`config.mk`:
```
export PLATFORM = ihp-sg13g2
export DESIGN_NAME = cmp_sort_ctrl
export DESIGN_NICKNAME = d
export VERILOG_FILES = /design/src/rtl/cmp_sort_ctrl_pkg.sv /design/src/rtl/cmp_sort_ctrl_compare.sv /design/src/rtl/cmp_sort_ctrl.sv
export SDC_FILE = /design/constraint.sdc
export NUM_CORES = 1
export LEC_CHECK = 0
export BUFFER_PORTS_ARGS = -buffer_cell sg13g2_buf_2
export CAP_MARGIN = 20
export CORE_MARGIN = 25
export CORE_UTILIZATION = 34
export DETAILED_ROUTE_END_ITERATION = 16
export PLACE_DENSITY = 0.54
export SETUP_SLACK_MARGIN = 0.1
export SYNTH_ARGS = -nofsm -noshare
export SYNTH_HDL_FRONTEND = slang
export SYNTH_HIERARCHICAL = 1
export SYNTH_SLANG_ARGS = --single-unit
```
`constraint.sdc`:
```
create_clock -name Clk -period 3.73 [get_ports Clk]
set_input_delay 0.373 -clock Clk [delete_from_list [all_inputs] [get_ports Clk]]
set_output_delay 0.373 -clock Clk [all_outputs]
set_load 0.05 [all_outputs]
```
`src/rtl/cmp_sort_ctrl_pkg.sv`:
```
// Shared definitions for the four-entry sort controller: state encoding,
// the sort schedule length and the compare-pair table.
package cmp_sort_ctrl_pkg;

  localparam logic [1:0] ST_IDLE = 2'd0;
  localparam logic [1:0] ST_SORT = 2'd1;
  localparam logic [1:0] ST_OUT  = 2'd2;

  localparam int unsigned SORT_STEPS = 6;
  localparam int unsigned STEP_W     = 3;
  localparam int unsigned IDX_W      = 2;

  // Lower index of the pair exchanged at each step of the 4-entry bubble network
  function automatic logic [IDX_W-1:0] pair_idx(input logic [STEP_W-1:0] step);
    case (step)
      3'd0:    pair_idx = 2'd0;
      3'd1:    pair_idx = 2'd1;
      3'd2:    pair_idx = 2'd2;
      3'd3:    pair_idx = 2'd0;
      3'd4:    pair_idx = 2'd1;
      default: pair_idx = 2'd0;
    endcase
  endfunction

endpackage

```
`src/rtl/cmp_sort_ctrl_compare.sv`:
```
// Combinational magnitude comparator: AGEB = (A >= B), unsigned.
module Compare #(
  parameter int unsigned W = 8
) (
  input  logic [W-1:0] A,
  input  logic [W-1:0] B,
  output logic         AGEB
);

  assign AGEB = (A >= B);

endmodule

```
`src/rtl/cmp_sort_ctrl.sv`:
```
// Loads four words, sorts them ascending with one shared comparator over six
// compare-exchange steps, then streams them out on four consecutive beats.
module cmp_sort_ctrl
  import cmp_sort_ctrl_pkg::*;
#(
  parameter int unsigned WIDTH = 8,
  parameter int unsigned DEPTH = 4
) (
  input  logic             Clk,
  input  logic             Rst,
  input  logic             LoadEn,
  input  logic [WIDTH-1:0] DataIn,
  input  logic             Start,
  output logic [2:0]       Count,
  output logic             Busy,
  output logic [WIDTH-1:0] DataOut,
  output logic             OutValid,
  output logic             Done
);

  logic [1:0]        state, state_d;
  logic [2:0]        count_d;
  logic [STEP_W-1:0] step, step_d;
  logic [IDX_W-1:0]  oidx, oidx_d;
  logic [WIDTH-1:0]  entry   [4];
  logic [WIDTH-1:0]  entry_d [4];
  logic [WIDTH-1:0]  data_out_d;
  logic              out_valid_d, done_d, busy_d;

  logic [IDX_W-1:0]  lo_idx, hi_idx;
  logic              ageb;

  assign lo_idx = pair_idx(step);
  assign hi_idx = lo_idx + 2'd1;

  Compare #(.W(WIDTH)) u_compare (
    .A    (entry[hi_idx]),
    .B    (entry[lo_idx]),
    .AGEB (ageb)
  );

  // State and registered outputs
  always_ff @(posedge Clk or posedge Rst) begin
    if (Rst) begin
      state    <= ST_IDLE;
      Count    <= '0;
      step     <= '0;
      oidx     <= '0;
      Busy     <= 1'b0;
      DataOut  <= '0;
      OutValid <= 1'b0;
      Done     <= 1'b0;
      for (int i = 0; i < 4; i++) entry[i] <= '0;
    end else begin
      state    <= state_d;
      Count    <= count_d;
      step     <= step_d;
      oidx     <= oidx_d;
      Busy     <= busy_d;
      DataOut  <= data_out_d;
      OutValid <= out_valid_d;
      Done     <= done_d;
      entry    <= entry_d;
    end
  end

  // Next-state and next-output logic
  always_comb begin
    state_d     = state;
    count_d     = Count;
    step_d      = step;
    oidx_d      = oidx;
    entry_d     = entry;
    data_out_d  = '0;
    out_valid_d = 1'b0;
    done_d      = 1'b0;

    case (state)
      ST_IDLE: begin
        // Start is judged against the pre-load count
        if (Start && Count == 3'(DEPTH)) begin
          state_d = ST_SORT;
          step_d  = '0;
        end
        if (LoadEn && Count < 3'(DEPTH)) begin
          entry_d[Count[1:0]] = DataIn;
          count_d             = Count + 3'd1;
        end
      end
      ST_SORT: begin
        // Strict less-than swap keeps equal words in place
        if (!ageb) begin
          entry_d[lo_idx] = entry[hi_idx];
          entry_d[hi_idx] = entry[lo_idx];
        end
        if (step == STEP_W'(SORT_STEPS - 1)) begin
          state_d = ST_OUT;
          oidx_d  = '0;
        end else begin
          step_d = step + 3'd1;
        end
      end
      ST_OUT: begin
        data_out_d  = entry[oidx];
        out_valid_d = 1'b1;
        if (oidx == 2'd3) begin
          done_d  = 1'b1;
          state_d = ST_IDLE;
          count_d = '0;
        end else begin
          oidx_d = oidx + 2'd1;
        end
      end
      default: state_d = ST_IDLE;
    endcase

    busy_d = (state_d != ST_IDLE);
  end

endmodule

```
Word-level counts from Yosys, hierarchy flattened
Cells that the tools add are included.
- register bits: 53
- input port bits: 12
- output and inout bits: 14
- logic and storage cells: 98
- $add $sub $neg: 4
- $lt $le $gt $ge: 9
- eq/ne operators: 15
- mux-type cells: 39
- bitwise operators: 4
- reduce and logical (&&, ||, !) cells: 15
- operators with widths (kind ; count):
    $bwmux 32 ; 3
    $mux 8 ; 10
    $mux 32 ; 2
    $pmux 32 s2 ; 1
    $bmux 8 s2 ; 3
    $demux 8 s2 ; 3
    $ne 2x2->1 const B ; 7
    $ge 3x3->1 const B ; 4
    $mux 3 ; 4
    $not 2->3 ; 4
    $pmux 3 s2 ; 2
    $reduce_and 3->1 ; 4
    $mux 2 ; 5
    $eq 3x3->1 const B ; 3
    $lt 3x1->1 const B ; 3
    $ge 8x8->1 ; 1
    $pmux 2 s2 ; 2
    $reduce_bool 2->1 ; 4
    $add 3x1->3 const B ; 2
    $pmux 2 s3 ; 1
    $logic_and 1x1->1 ; 5
    $add 2x1->2 const B ; 2
    $eq 2x2->1 const B ; 2
    $eq 3x1->1 const B ; 1
    6 further kinds ; 8

Depth between registers and ports, before layout
Gate-level depths: netlist of run 1.
- word-level depth: 12
- gate-level depth with buffers: 20
- mapped depth without buffers: 14

Cells and area by module
The synthesis of run 1 kept the hierarchy.
- by module, submodules not included (module ; times used ; cells each ; area an instance (um^2) ; seq. area each (um^2)):
    cmp_sort_ctrl ; 1 ; 361 ; 5897.0 ; 2596.4
    Compare ; 1 ; 24 ; 214.0 ; 0.0

Worst setup path after synthesis of run 1
No wires, ideal clock.
- path kind: register to register
- from: reg step[2]
- to: reg entry[12] (netlist bit)
- library setup time: 125 ps
- arrival: 1918 ps
- data required time: 3605 ps
- setup slack: 1687 ps
- stages on the path, launching flop included: 21
- buffers on the path: 6
- period minus slack after synthesis: 2043 ps
- path through: dfrbpq_1 buf_8 inv_1 o21ai_1 buf_1 buf_1 a22oi_1 o21ai_1 nor2b_1 o21ai_1 nand4_1 a221oi_1 nand2b_1 inv_1 a22oi_1 buf_4 a221oi_1 buf_2 buf_8 nor2_1 a21oi_2
- elaborated cells on any way between the ends: 31
- classes of those cells: add/sub: 1; order compare: 5; eq/ne: 4; mux: 15; bitwise: 2; reduce/logical: 4
- RTL lines (item ; line ; source):
    from (decl) ; cmp_sort_ctrl.sv:23 ; logic [STEP_W-1:0] step, step_d;
    from (signal assigned) ; cmp_sort_ctrl.sv:57 ; step <= step_d;
    $eq 3x3->1 / $eq 3x1->1 (equally long branches) ; cmp_sort_ctrl_pkg.sv:15 ; case (step)
    $reduce_or 2->1 (no source line) ; n/a ;
    $pmux 2 s2 (*) ; cmp_sort_ctrl_pkg.sv:15 ;
    $add 2x1->2 ; cmp_sort_ctrl.sv:34 ; assign hi_idx = lo_idx + 2'd1;
    $not 2->3 (implied by the code) ; cmp_sort_ctrl.sv:37 ; .A (entry[hi_idx]),
    $bmux 8 s2 ; cmp_sort_ctrl.sv:37 ;
    $mux 8 (implied by the code) (2 in series) ; cmp_sort_ctrl.sv:37 ;
    $ge 8x8->1 (*) ; cmp_sort_ctrl_compare.sv:10 ; assign AGEB = (A >= B);
    named net ageb ; cmp_sort_ctrl.sv:31 ; logic ageb;
    $ne 2x2->1 (no source line) (*) ; n/a ;
    $reduce_and 3->1 (no source line) (*) ; n/a ;
    to (signal assigned) ; cmp_sort_ctrl.sv:63 ; entry <= entry_d;
    to (decl) ; cmp_sort_ctrl.sv:25 ; logic [WIDTH-1:0] entry [4];
Mark *: on every way through the listed nets, which the timed path passes. The rest lies on a longest branch. The select of a mux whose other input is x is not followed.
A chain may end at the register's enable or synchronous reset.

Final worst setup path of run 1
- from: reg step[0]
- to: reg entry[13] (netlist bit)
Same word-level chain as after synthesis.

==> impl_metrics.env, run 1 <==
export IMPL_setup_viol=0
export IMPL_drt_wirelength_per_cell_um=30.6
export IMPL_via_per_inst=7.19
export IMPL_fmax_mhz=359
export IMPL_ys_types=31
export IMPL_die_width_um=184
export IMPL_dp_hpwl_um=10300
export IMPL_seq_area_um2=2600
export IMPL_synth_seq_cells=53
export IMPL_row_count=35
export IMPL_tns_ns=0
export IMPL_gp_congestion=0.482
export IMPL_rsz0062_at_grt="false"
export IMPL_combinationalPowerShare=0.493
export IMPL_period_minus_slack_ns=2.78
export IMPL_final_antenna_net_count=0
export IMPL_portBuffers=25
export IMPL_required_ns=3.84
export IMPL_cts_sinks=53
export IMPL_avgSynthCellArea_um2=15.9
export IMPL_area_growth_pct=5.46
export IMPL_grt_overflow=0
export IMPL_cts_buffer_depth=2
export IMPL_drt_wl_total_um=13300
export IMPL_grt_pass1_vias=3333
export IMPL_power_frac_seq=0.434
export IMPL_ys_seq_area_frac=0.425
export IMPL_dr_pass1_iters=4
export IMPL_clock_latency_ns=0.24
export IMPL_drv_cap=0
export IMPL_switching_share=0.405
export IMPL_initial_core_util=0.346
export IMPL_die_area_um2=33900
export IMPL_startpoint_type="flip-flop"
export IMPL_clk_pin_slew_worst_paths_ns=0.05
export IMPL_vias=3119
export IMPL_syn_inst=385
export IMPL_core_um2=17700
export IMPL_crit_type="reg2reg"
export IMPL_holdWs_ns=0.328
export IMPL_worstPathArrival_ns=2.90
export IMPL_nWellTaps=0
export IMPL_metal2Wirelength_um=6370
export IMPL_htree_levels=3
export IMPL_syn_nets=397
export IMPL_drive_gt1_frac=0.0968
export IMPL_p_leak_nw=719
export IMPL_end_kind="flip-flop"
export IMPL_drc=0
export IMPL_grt_max_degree=9
export IMPL_ir_drop_mv=4.47
export IMPL_dr_first_iter_drc_count=150
export IMPL_fill_cells=1167
export IMPL_final_nets=445
export IMPL_power_switching_w=0.00123
export IMPL_cts_hold_buffers=0
export IMPL_crit_fanout=8
export IMPL_layout_common_cells="dfrbpq_1, a22oi_1, buf_1, nor2_1, and2_1"
export IMPL_mostFrequentLayoutCell="dfrbpq_1"
export IMPL_grt_total_usage=0.0544
export IMPL_ctsResizeCount=0
export IMPL_drv_fanout=0
export IMPL_netlist_area_um2=6110
export IMPL_n_antenna_cell=0
export IMPL_maxSlewViolCount=0
export IMPL_grt_pass1_wl_um=21400
export IMPL_clkPwrFrac=0.072
export IMPL_postCtsSetupRepairBufs=0
export IMPL_synth_warnings=4
export IMPL_finalHoldViolCount=0
export IMPL_hold_path_class="reg2reg"
export IMPL_status="complete, no violations"
export IMPL_ios=26
export IMPL_cts_tree="done"
export IMPL_multi_input_area_um2=3100
export IMPL_cts_root_buf="buf_4"
export IMPL_slew_headroom=0.803
export IMPL_wl_metal4_um=404
export IMPL_cts_buffers=9
export IMPL_power_w=0.00303
export IMPL_power_density_nw_per_um2=471
export IMPL_p_int_w=0.00181
export IMPL_worstMarginPinSlew_ns=0.494
export IMPL_metal3_length_um=6490
export IMPL_fin_worst_skew_ns=0.00700
export IMPL_antenna_found_initial=0
export IMPL_period_share=0.746
export IMPL_final_core_util=0.365
export IMPL_die_h_um=184
-- Yosys cell counts --
master,instances,area share
a21oi_1,21,0.031
nand3b_1,3,0.0062
nor2b_2,1,0.0021
inv_1,14,0.012
xor2_1,2,0.0048
and2_1,32,0.048
nor2_2,1,0.0018
dfrbpq_1,53,0.42
a21o_1,9,0.019
buf_4,2,0.0048
buf_2,8,0.012
inv_2,1,0.0012
a221oi_1,18,0.043
nand3_1,28,0.042
o21ai_1,27,0.040
buf_8,6,0.023
nand2b_1,9,0.013
nor3_2,1,0.0027
a22oi_1,46,0.082
mux4_1,8,0.050
and3_1,4,0.0083
or2_1,2,0.0030
nand4_1,11,0.020
nand2_1,17,0.020
nor2b_1,4,0.0059
nor3_1,3,0.0045
a21oi_2,3,0.0071
nor2_1,33,0.039
buf_1,13,0.015
nand2b_2,1,0.0024
mux2_1,4,0.012
-- final timing paths --
kind	start	to	slack (ns)	depth (start not counted)
worst min-delay path	Count[2]	Count[2]	0.33	2
worst max register to register	step[0]	entry[13]	0.95	18
min in group asynchronous	Rst	entry[17]	0.49	2
worst min register to register	Count[2]	Count[2]	0.33	2
worst max-delay path	step[0]	entry[13]	0.95	18
max in group asynchronous	Rst	entry[21]	2.67	4
-- power groups by stage --
stage	clock, W	combinational, W	sequential (W)
6_report	0.000220	0.00150	0.00132
5_1_grt	0.000250	0.00167	0.00135
3_5_place_dp	0	0.00148	0.00133
4_1_cts	0.000229	0.00149	0.00132
2_1_floorplan	0	0.00120	0.00129
3_3_place_gp	0	0.00146	0.00133
-- stage by stage --
| step | cell area (um2) | instances | setup slack (ns) |
|---|---|---|---|
| finish | 6450 | 434 | 0.946 |
| global placement | 6300 | 422 | 1.04 |
| global route | 6450 | 434 | 0.702 |
| CTS | 6450 | 434 | 0.987 |
| detailed placement | 6300 | 422 | 1.01 |
| floorplan | 6110 | 385 | 1.69 |
-- final cells by class --
| type | instances | area share |
|---|---|---|
| Clock buffer | 9 | 0.0203 |
| Clock inverter | 3 | 0.00253 |
| Sequential cell | 53 | 0.403 |
| Multi-Input combinational cell | 288 | 0.480 |
| Timing Repair Buffer | 66 | 0.0813 |
| Inverter | 15 | 0.0129 |
-- routing by layer --
| layer | share of wire | global-route usage |
|---|---|---|
| Metal4 | 0.030 | 0.00199 |
| Metal2 | 0.48 | 0.123 |
| Metal3 | 0.49 | 0.0954 |
| Metal5 | 0.00045 | 0 |
-- cell families (layout without fill, tap and decap cells) --
family          Yosys count  after routing  share of synthesized area
simple gates            150            150                      0.218
compound gates          124            124                      0.222
mux                      12             12                     0.0618
flops                    53             53                      0.425
buf+inv                  44             93                     0.0689
xor+xnor                  2              2                    0.00475
-- critical path: stages, from the launching register on --
cell and delay (ns):
dfrbpq_1 0.24, buf_1 0.19, or2_1 0.17, nor2_1 0.16, buf_1 0.22, a22oi_1 0.12
o21ai_1 0.07, nand2b_1 0.13, o21ai_1 0.09, a22oi_1 0.11, a221oi_1 0.08, nand2b_1 0.13
inv_1 0.05, a22oi_1 0.18, a221oi_1 0.18, buf_1 0.22, buf_1 0.20, nor2_1 0.06
a21oi_1 0.06
-- registers in the layout (all words and copies together) (netlist names), 2 cells and up --
register  flops
Count         3
DataOut       8
entry        32
oidx          2
state         2
step          3
Power figures use the tool's default switching activity.
==> inputs of run 2 (changes only) <==
PLACE_DENSITY = 0.56   (was 0.54)
clock period = 2.5 ns   (was 3.73 ns; I/O delays follow)
==> impl_metrics.env, run 2 (same netlist as run 1, synthesis figures left out) <==
export IMPL_initial_core_util=0.346
export IMPL_ff2ff_path_depth=17
export IMPL_worstPathArrival_ns=2.35
export IMPL_dr_pass1_iters=4
export IMPL_setup_viol=0
export IMPL_grt_max_degree=9
export IMPL_ir_drop_mv=6.45
export IMPL_slowest_delay_ns=0.25
export IMPL_cpMaxStageDelayCell="dfrbpq_2"
export IMPL_grt_pass1_vias=3280
export IMPL_wl_metal4_um=448
export IMPL_drt_wirelength_per_cell_um=30.3
export IMPL_drv_fanout=0
export IMPL_rsz0062_at_grt="true"
export IMPL_finalHoldViolCount=0
export IMPL_tns_ns=0
export IMPL_rrSetupSlack_ns=0.27
export IMPL_worstMarginPinSlew_ns=0.518
export IMPL_fin_ws_ns=0.271
export IMPL_period_share=0.892
export IMPL_mostFrequentLayoutCell="dfrbpq_1"
export IMPL_hold_path_class="in2async"
export IMPL_dr_first_iter_drc_count=166
export IMPL_cts_root_buf="buf_4"
export IMPL_die_width_um=184
export IMPL_holdWs_ns=0.264
export IMPL_area_growth_pct=8.31
export IMPL_die_h_um=184
export IMPL_drv_cap=0
export IMPL_crit_path_start="step[0]"
export IMPL_n_antenna_cell=0
export IMPL_metal2Wirelength_um=6550
export IMPL_pre_cts_slack_ns=0.119
export IMPL_fin_worst_skew_ns=0.00769
export IMPL_htree_levels=3
export IMPL_final_nets=460
export IMPL_final_antenna_net_count=0
export IMPL_cp_common_cell="a22oi_1"
export IMPL_power_density_nw_per_um2=707
export IMPL_via_per_inst=7.08
export IMPL_metal3_length_um=6540
export IMPL_portBuffers=25
export IMPL_grt_pass1_wl_um=21700
export IMPL_clock_latency_ns=0.25
export IMPL_grt_overflow=0
export IMPL_required_ns=2.62
export IMPL_final_core_util=0.375
export IMPL_crit_fanout=8
export IMPL_vias=3181
export IMPL_gp_congestion=0.506
export IMPL_die_area_um2=33900
export IMPL_largest_reg_flops=32
export IMPL_grt_total_usage=0.0559
export IMPL_cts_buffer_depth=2
export IMPL_status="complete, no violations"
export IMPL_end_kind="flip-flop"
export IMPL_nWellTaps=0
export IMPL_antenna_found_initial=0
export IMPL_startpoint_type="flip-flop"
export IMPL_cts_buffers=9
export IMPL_layout_common_cells="dfrbpq_1, a22oi_1, buf_1, buf_2, and2_1"
export IMPL_core_um2=17700
export IMPL_reg2reg_from="step[0]"
export IMPL_drive_gt1_frac=0.136
export IMPL_drt_wl_total_um=13600
export IMPL_ios=26
export IMPL_clk_pin_slew_worst_paths_ns=0.05
export IMPL_drc=0
export IMPL_largestRegisters="entry x32, DataOut x8"
export IMPL_regMostFlops="entry"
export IMPL_row_count=35
export IMPL_timing_critical_path_cells="xor2_1 > buf_2 > buf_1 > a22oi_1 > o21ai_1 > nand2b_1 > nand3b_1 > a22oi_1 > a21oi_1 > nand2b_1 > inv_1 > a22oi_1 > a221oi_1 > buf_2 > buf_1 > nor2_1 > a21oi_1"
export IMPL_cts_sinks=53
export IMPL_p_leak_nw=716
export IMPL_fmax_mhz=449
export IMPL_period_minus_slack_ns=2.23
export IMPL_cts_tree="done"
export IMPL_slew_headroom=0.793
export IMPL_dp_hpwl_um=10500
export IMPL_r2r_end="entry[14]"
export IMPL_maxSlewViolCount=0
export IMPL_crit_type="reg2reg"
[run 2: cell types whose count changed in the layout (fill, tap and decap cells not counted), sizes merged]
cell | previous run | this run
buf | 75 | 90
[run 2: layout make-up]
| type | instances | area [um2] |
|---|---|---|
| Clock buffer | 9 | 131 |
| Clock inverter | 3 | 16.3 |
| Fill cell | 1143 | 11000 |
| Inverter | 15 | 83.5 |
| Multi-Input combinational cell | 288 | 3110 |
| Sequential cell | 53 | 2600 |
| Timing Repair Buffer | 81 | 682 |
[run 2: report_power, final]
part | switching, W | total, W | internal, W
Clock | 0.000192 | 0.000329 | 0.000137
Combinational | 0.00137 | 0.00237 | 0.00101
Sequential | 0.000328 | 0.00198 | 0.00165
[run 2: routing by layer]
metal,vias up,part of all wire,track usage
Metal2,1494,0.48,0.132
Metal4,4,0.033,0.00159
Metal1,1600,-,-
Metal5,-,0.0046,0
Metal3,83,0.48,0.0944
[run 2: worst max-delay path: cells and delay by family (launching register included)]
kind	cells	cell delay, ns
flip-flops	1	0.25
AO/OA/AOI/OAI	7	0.82
buffers and inverters	5	0.61
XOR/XNOR	1	0.13
AND/OR/NAND/NOR	4	0.31
[run 2: worst max-delay path by stage]
| stage | endpoint | slack (ns) |
|---|---|---|
| finish | entry[14] | 0.27 |
| floorplan | entry[12] | 0.46 |
| CTS | entry[14] | 0.11 |
| global placement | entry[14] | 0.17 |
| global route | entry[13] | 0.07 |
| detailed placement | entry[14] | 0.12 |
[run 2: timing repair]
item,4_1_cts,5_1_grt
endpoints found under the setup margin,0,31
gates resized for setup,0,17
hold buffers,0,0
setup buffers,0,8
[run 2: stage by stage]
step,std cells,area [um2],power [W]
global route,449,6620,0.00503
detailed placement,429,6350,0.00422
CTS,441,6500,0.00456
floorplan,385,6110,0.00371
finish,449,6620,0.00468
global placement,429,6350,0.00420
==> inputs of run 3 (changes only) <==
CORE_UTILIZATION = 55   (was 34)
PLACE_DENSITY = 0.82   (was 0.56)
==> impl_metrics.env, run 3 (same netlist as run 1, synthesis figures left out) <==
export IMPL_largest_reg_flops=32
export IMPL_gp_congestion=0.489
export IMPL_end_kind="flip-flop"
export IMPL_dp_hpwl_um=9830
export IMPL_fill_cells=564
export IMPL_antenna_found_initial=0
export IMPL_wl_metal4_um=1020
export IMPL_holdWs_ns=0.271
export IMPL_die_area_um2=24200
export IMPL_switching_share=0.409
export IMPL_crit_path_start="step[0]"
export IMPL_min_path_cells=3
export IMPL_power_frac_seq=0.418
export IMPL_startpoint_type="flip-flop"
export IMPL_fin_worst_skew_ns=0.00711
export IMPL_die_width_um=155
export IMPL_cts_tree="done"
export IMPL_layout_common_cells="buf_1, dfrbpq_1, a22oi_1, buf_2, and2_1"
export IMPL_fmax_mhz=443
export IMPL_slew_headroom=0.770
export IMPL_grt_overflow=0
export IMPL_worstPathArrival_ns=2.38
export IMPL_row_count=27
export IMPL_dr_pass1_iters=4
export IMPL_drt_wirelength_per_cell_um=29.4
export IMPL_rsz0062_at_grt="false"
export IMPL_hp_start="DataIn[7]"
export IMPL_period_minus_slack_ns=2.26
export IMPL_dr_first_iter_drc_count=355
export IMPL_final_nets=468
export IMPL_crit_fanout=8
export IMPL_clk_pin_slew_worst_paths_ns=0.05
export IMPL_drc=0
export IMPL_crit_type="reg2reg"
export IMPL_area_growth_pct=9.11
export IMPL_clock_latency_ns=0.24
export IMPL_final_core_util=0.625
export IMPL_grt_pass1_vias=3245
export IMPL_final_antenna_net_count=0
export IMPL_cp_common_cell="buf_1"
export IMPL_worstMarginPinSlew_ns=0.577
export IMPL_cts_buffer_depth=2
export IMPL_top_layer_used="Metal4"
export IMPL_grt_total_usage=0.0764
export IMPL_hold_path_class="in2reg"
export IMPL_via_per_inst=7.51
export IMPL_period_share=0.902
export IMPL_vias=3431
export IMPL_drv_fanout=0
export IMPL_drv_cap=0
export IMPL_cts_buffers=9
export IMPL_core_um2=10700
export IMPL_drive_gt1_frac=0.140
export IMPL_die_h_um=155
export IMPL_finalHoldViolCount=0
export IMPL_slowest_delay_ns=0.24
export IMPL_grt_max_degree=9
export IMPL_p_leak_nw=284
export IMPL_combinationalPowerShare=0.512
export IMPL_regMostFlops="entry"
export IMPL_reg2reg_from="step[0]"
export IMPL_ff2ff_path_depth=18
export IMPL_p_int_w=0.00281
export IMPL_ios=26
export IMPL_nWellTaps=0
export IMPL_power_density_nw_per_um2=714
export IMPL_setup_viol=0
export IMPL_cts_sinks=53
export IMPL_required_ns=2.62
export IMPL_metal3_length_um=6230
export IMPL_clkPwrFrac=0.069
export IMPL_grt_pass1_wl_um=21200
export IMPL_tns_ns=0
export IMPL_initial_core_util=0.572
export IMPL_n_antenna_cell=0
export IMPL_ir_drop_mv=6.42
export IMPL_timing_critical_path_cells="nor2_2 > buf_1 > a22oi_1 > o21ai_1 > nand2b_2 > o21ai_1 > a22oi_1 > a221oi_1 > nand2b_1 > inv_1 > a22oi_1 > buf_1 > a221oi_1 > buf_2 > buf_1 > buf_1 > nor2_1 > a21oi_1"
export IMPL_maxSlewViolCount=0
export IMPL_status="complete, no violations"
export IMPL_metal2Wirelength_um=6190
export IMPL_cpMaxStageDelayCell="dfrbpq_2"
export IMPL_cts_hold_buffers=0
export IMPL_htree_levels=3
export IMPL_largestRegisters="entry x32, DataOut x8"
export IMPL_drt_wl_total_um=13400
export IMPL_portBuffers=25
export IMPL_cts_root_buf="buf_4"
export IMPL_mostFrequentLayoutCell="buf_1"
export IMPL_power_switching_w=0.00195
==> run 3: path summary, 6_finish.rpt <==
check	to	slack [ns]
max	entry[8]	0.24
min	entry[31]	0.27
max reg2reg	entry[8]	0.24
min reg2reg	oidx[1]	0.34
max in group asynchronous	DataOut[6]	1.48
min in group asynchronous	entry[1]	0.34
==> run 3: per-layer routing <==
layer | vias up | GRT usage
Metal2 | 1587 | 0.187
Metal3 | 224 | 0.123
Metal1 | 1620 | -
Metal4 | 0 | 0.00323
Metal5 | - | 0
==> run 3: timing repair <==
item,4_1_cts,5_1_grt
pin swaps,1,8
setup buffers,5,14
gates resized for setup,0,19
endpoints found under the setup margin,18,32
==> run 3: worst max-delay path, delay by kind of cell, from the launching register on <==
kind	cells	cell delay [ns]
buffers and inverters	6	0.67
AOI/OAI and AO/OA	8	0.78
and+or+nand+nor	4	0.45
DFF	1	0.24
==> run 3: final cells by class <==
class,count,area (um2),share of cell area
multi-input combinational,288,3120,0.467
inverter,15,85.3,0.0128
sequential,53,2600,0.390
timing repair buffer,89,720,0.108
clock inverter,3,16.3,0.00245
clock buffer,9,131,0.0196
==> run 3: through the flow <==
step | area [um2] | std cells | power, W | setup WS (ns)
finish | 6670 | 457 | 0.00476 | 0.244
global route | 6670 | 457 | 0.00507 | 0.0991
CTS | 6520 | 443 | 0.00458 | 0.152
detailed placement | 6340 | 426 | 0.00421 | 0.0483
global placement | 6340 | 426 | 0.00412 | 0.107
floorplan | 6110 | 385 | 0.00371 | 0.457
==> run 3: power groups by stage <==
stage                     combinational (W)  clock (W)  sequential [W]
after floorplan                     0.00178          0         0.00192
after global placement              0.00214          0         0.00197
after detailed placement            0.00223          0         0.00198
after CTS                           0.00228   0.000334         0.00197
after global routing                0.00268   0.000363         0.00203
final                               0.00244   0.000331         0.00199
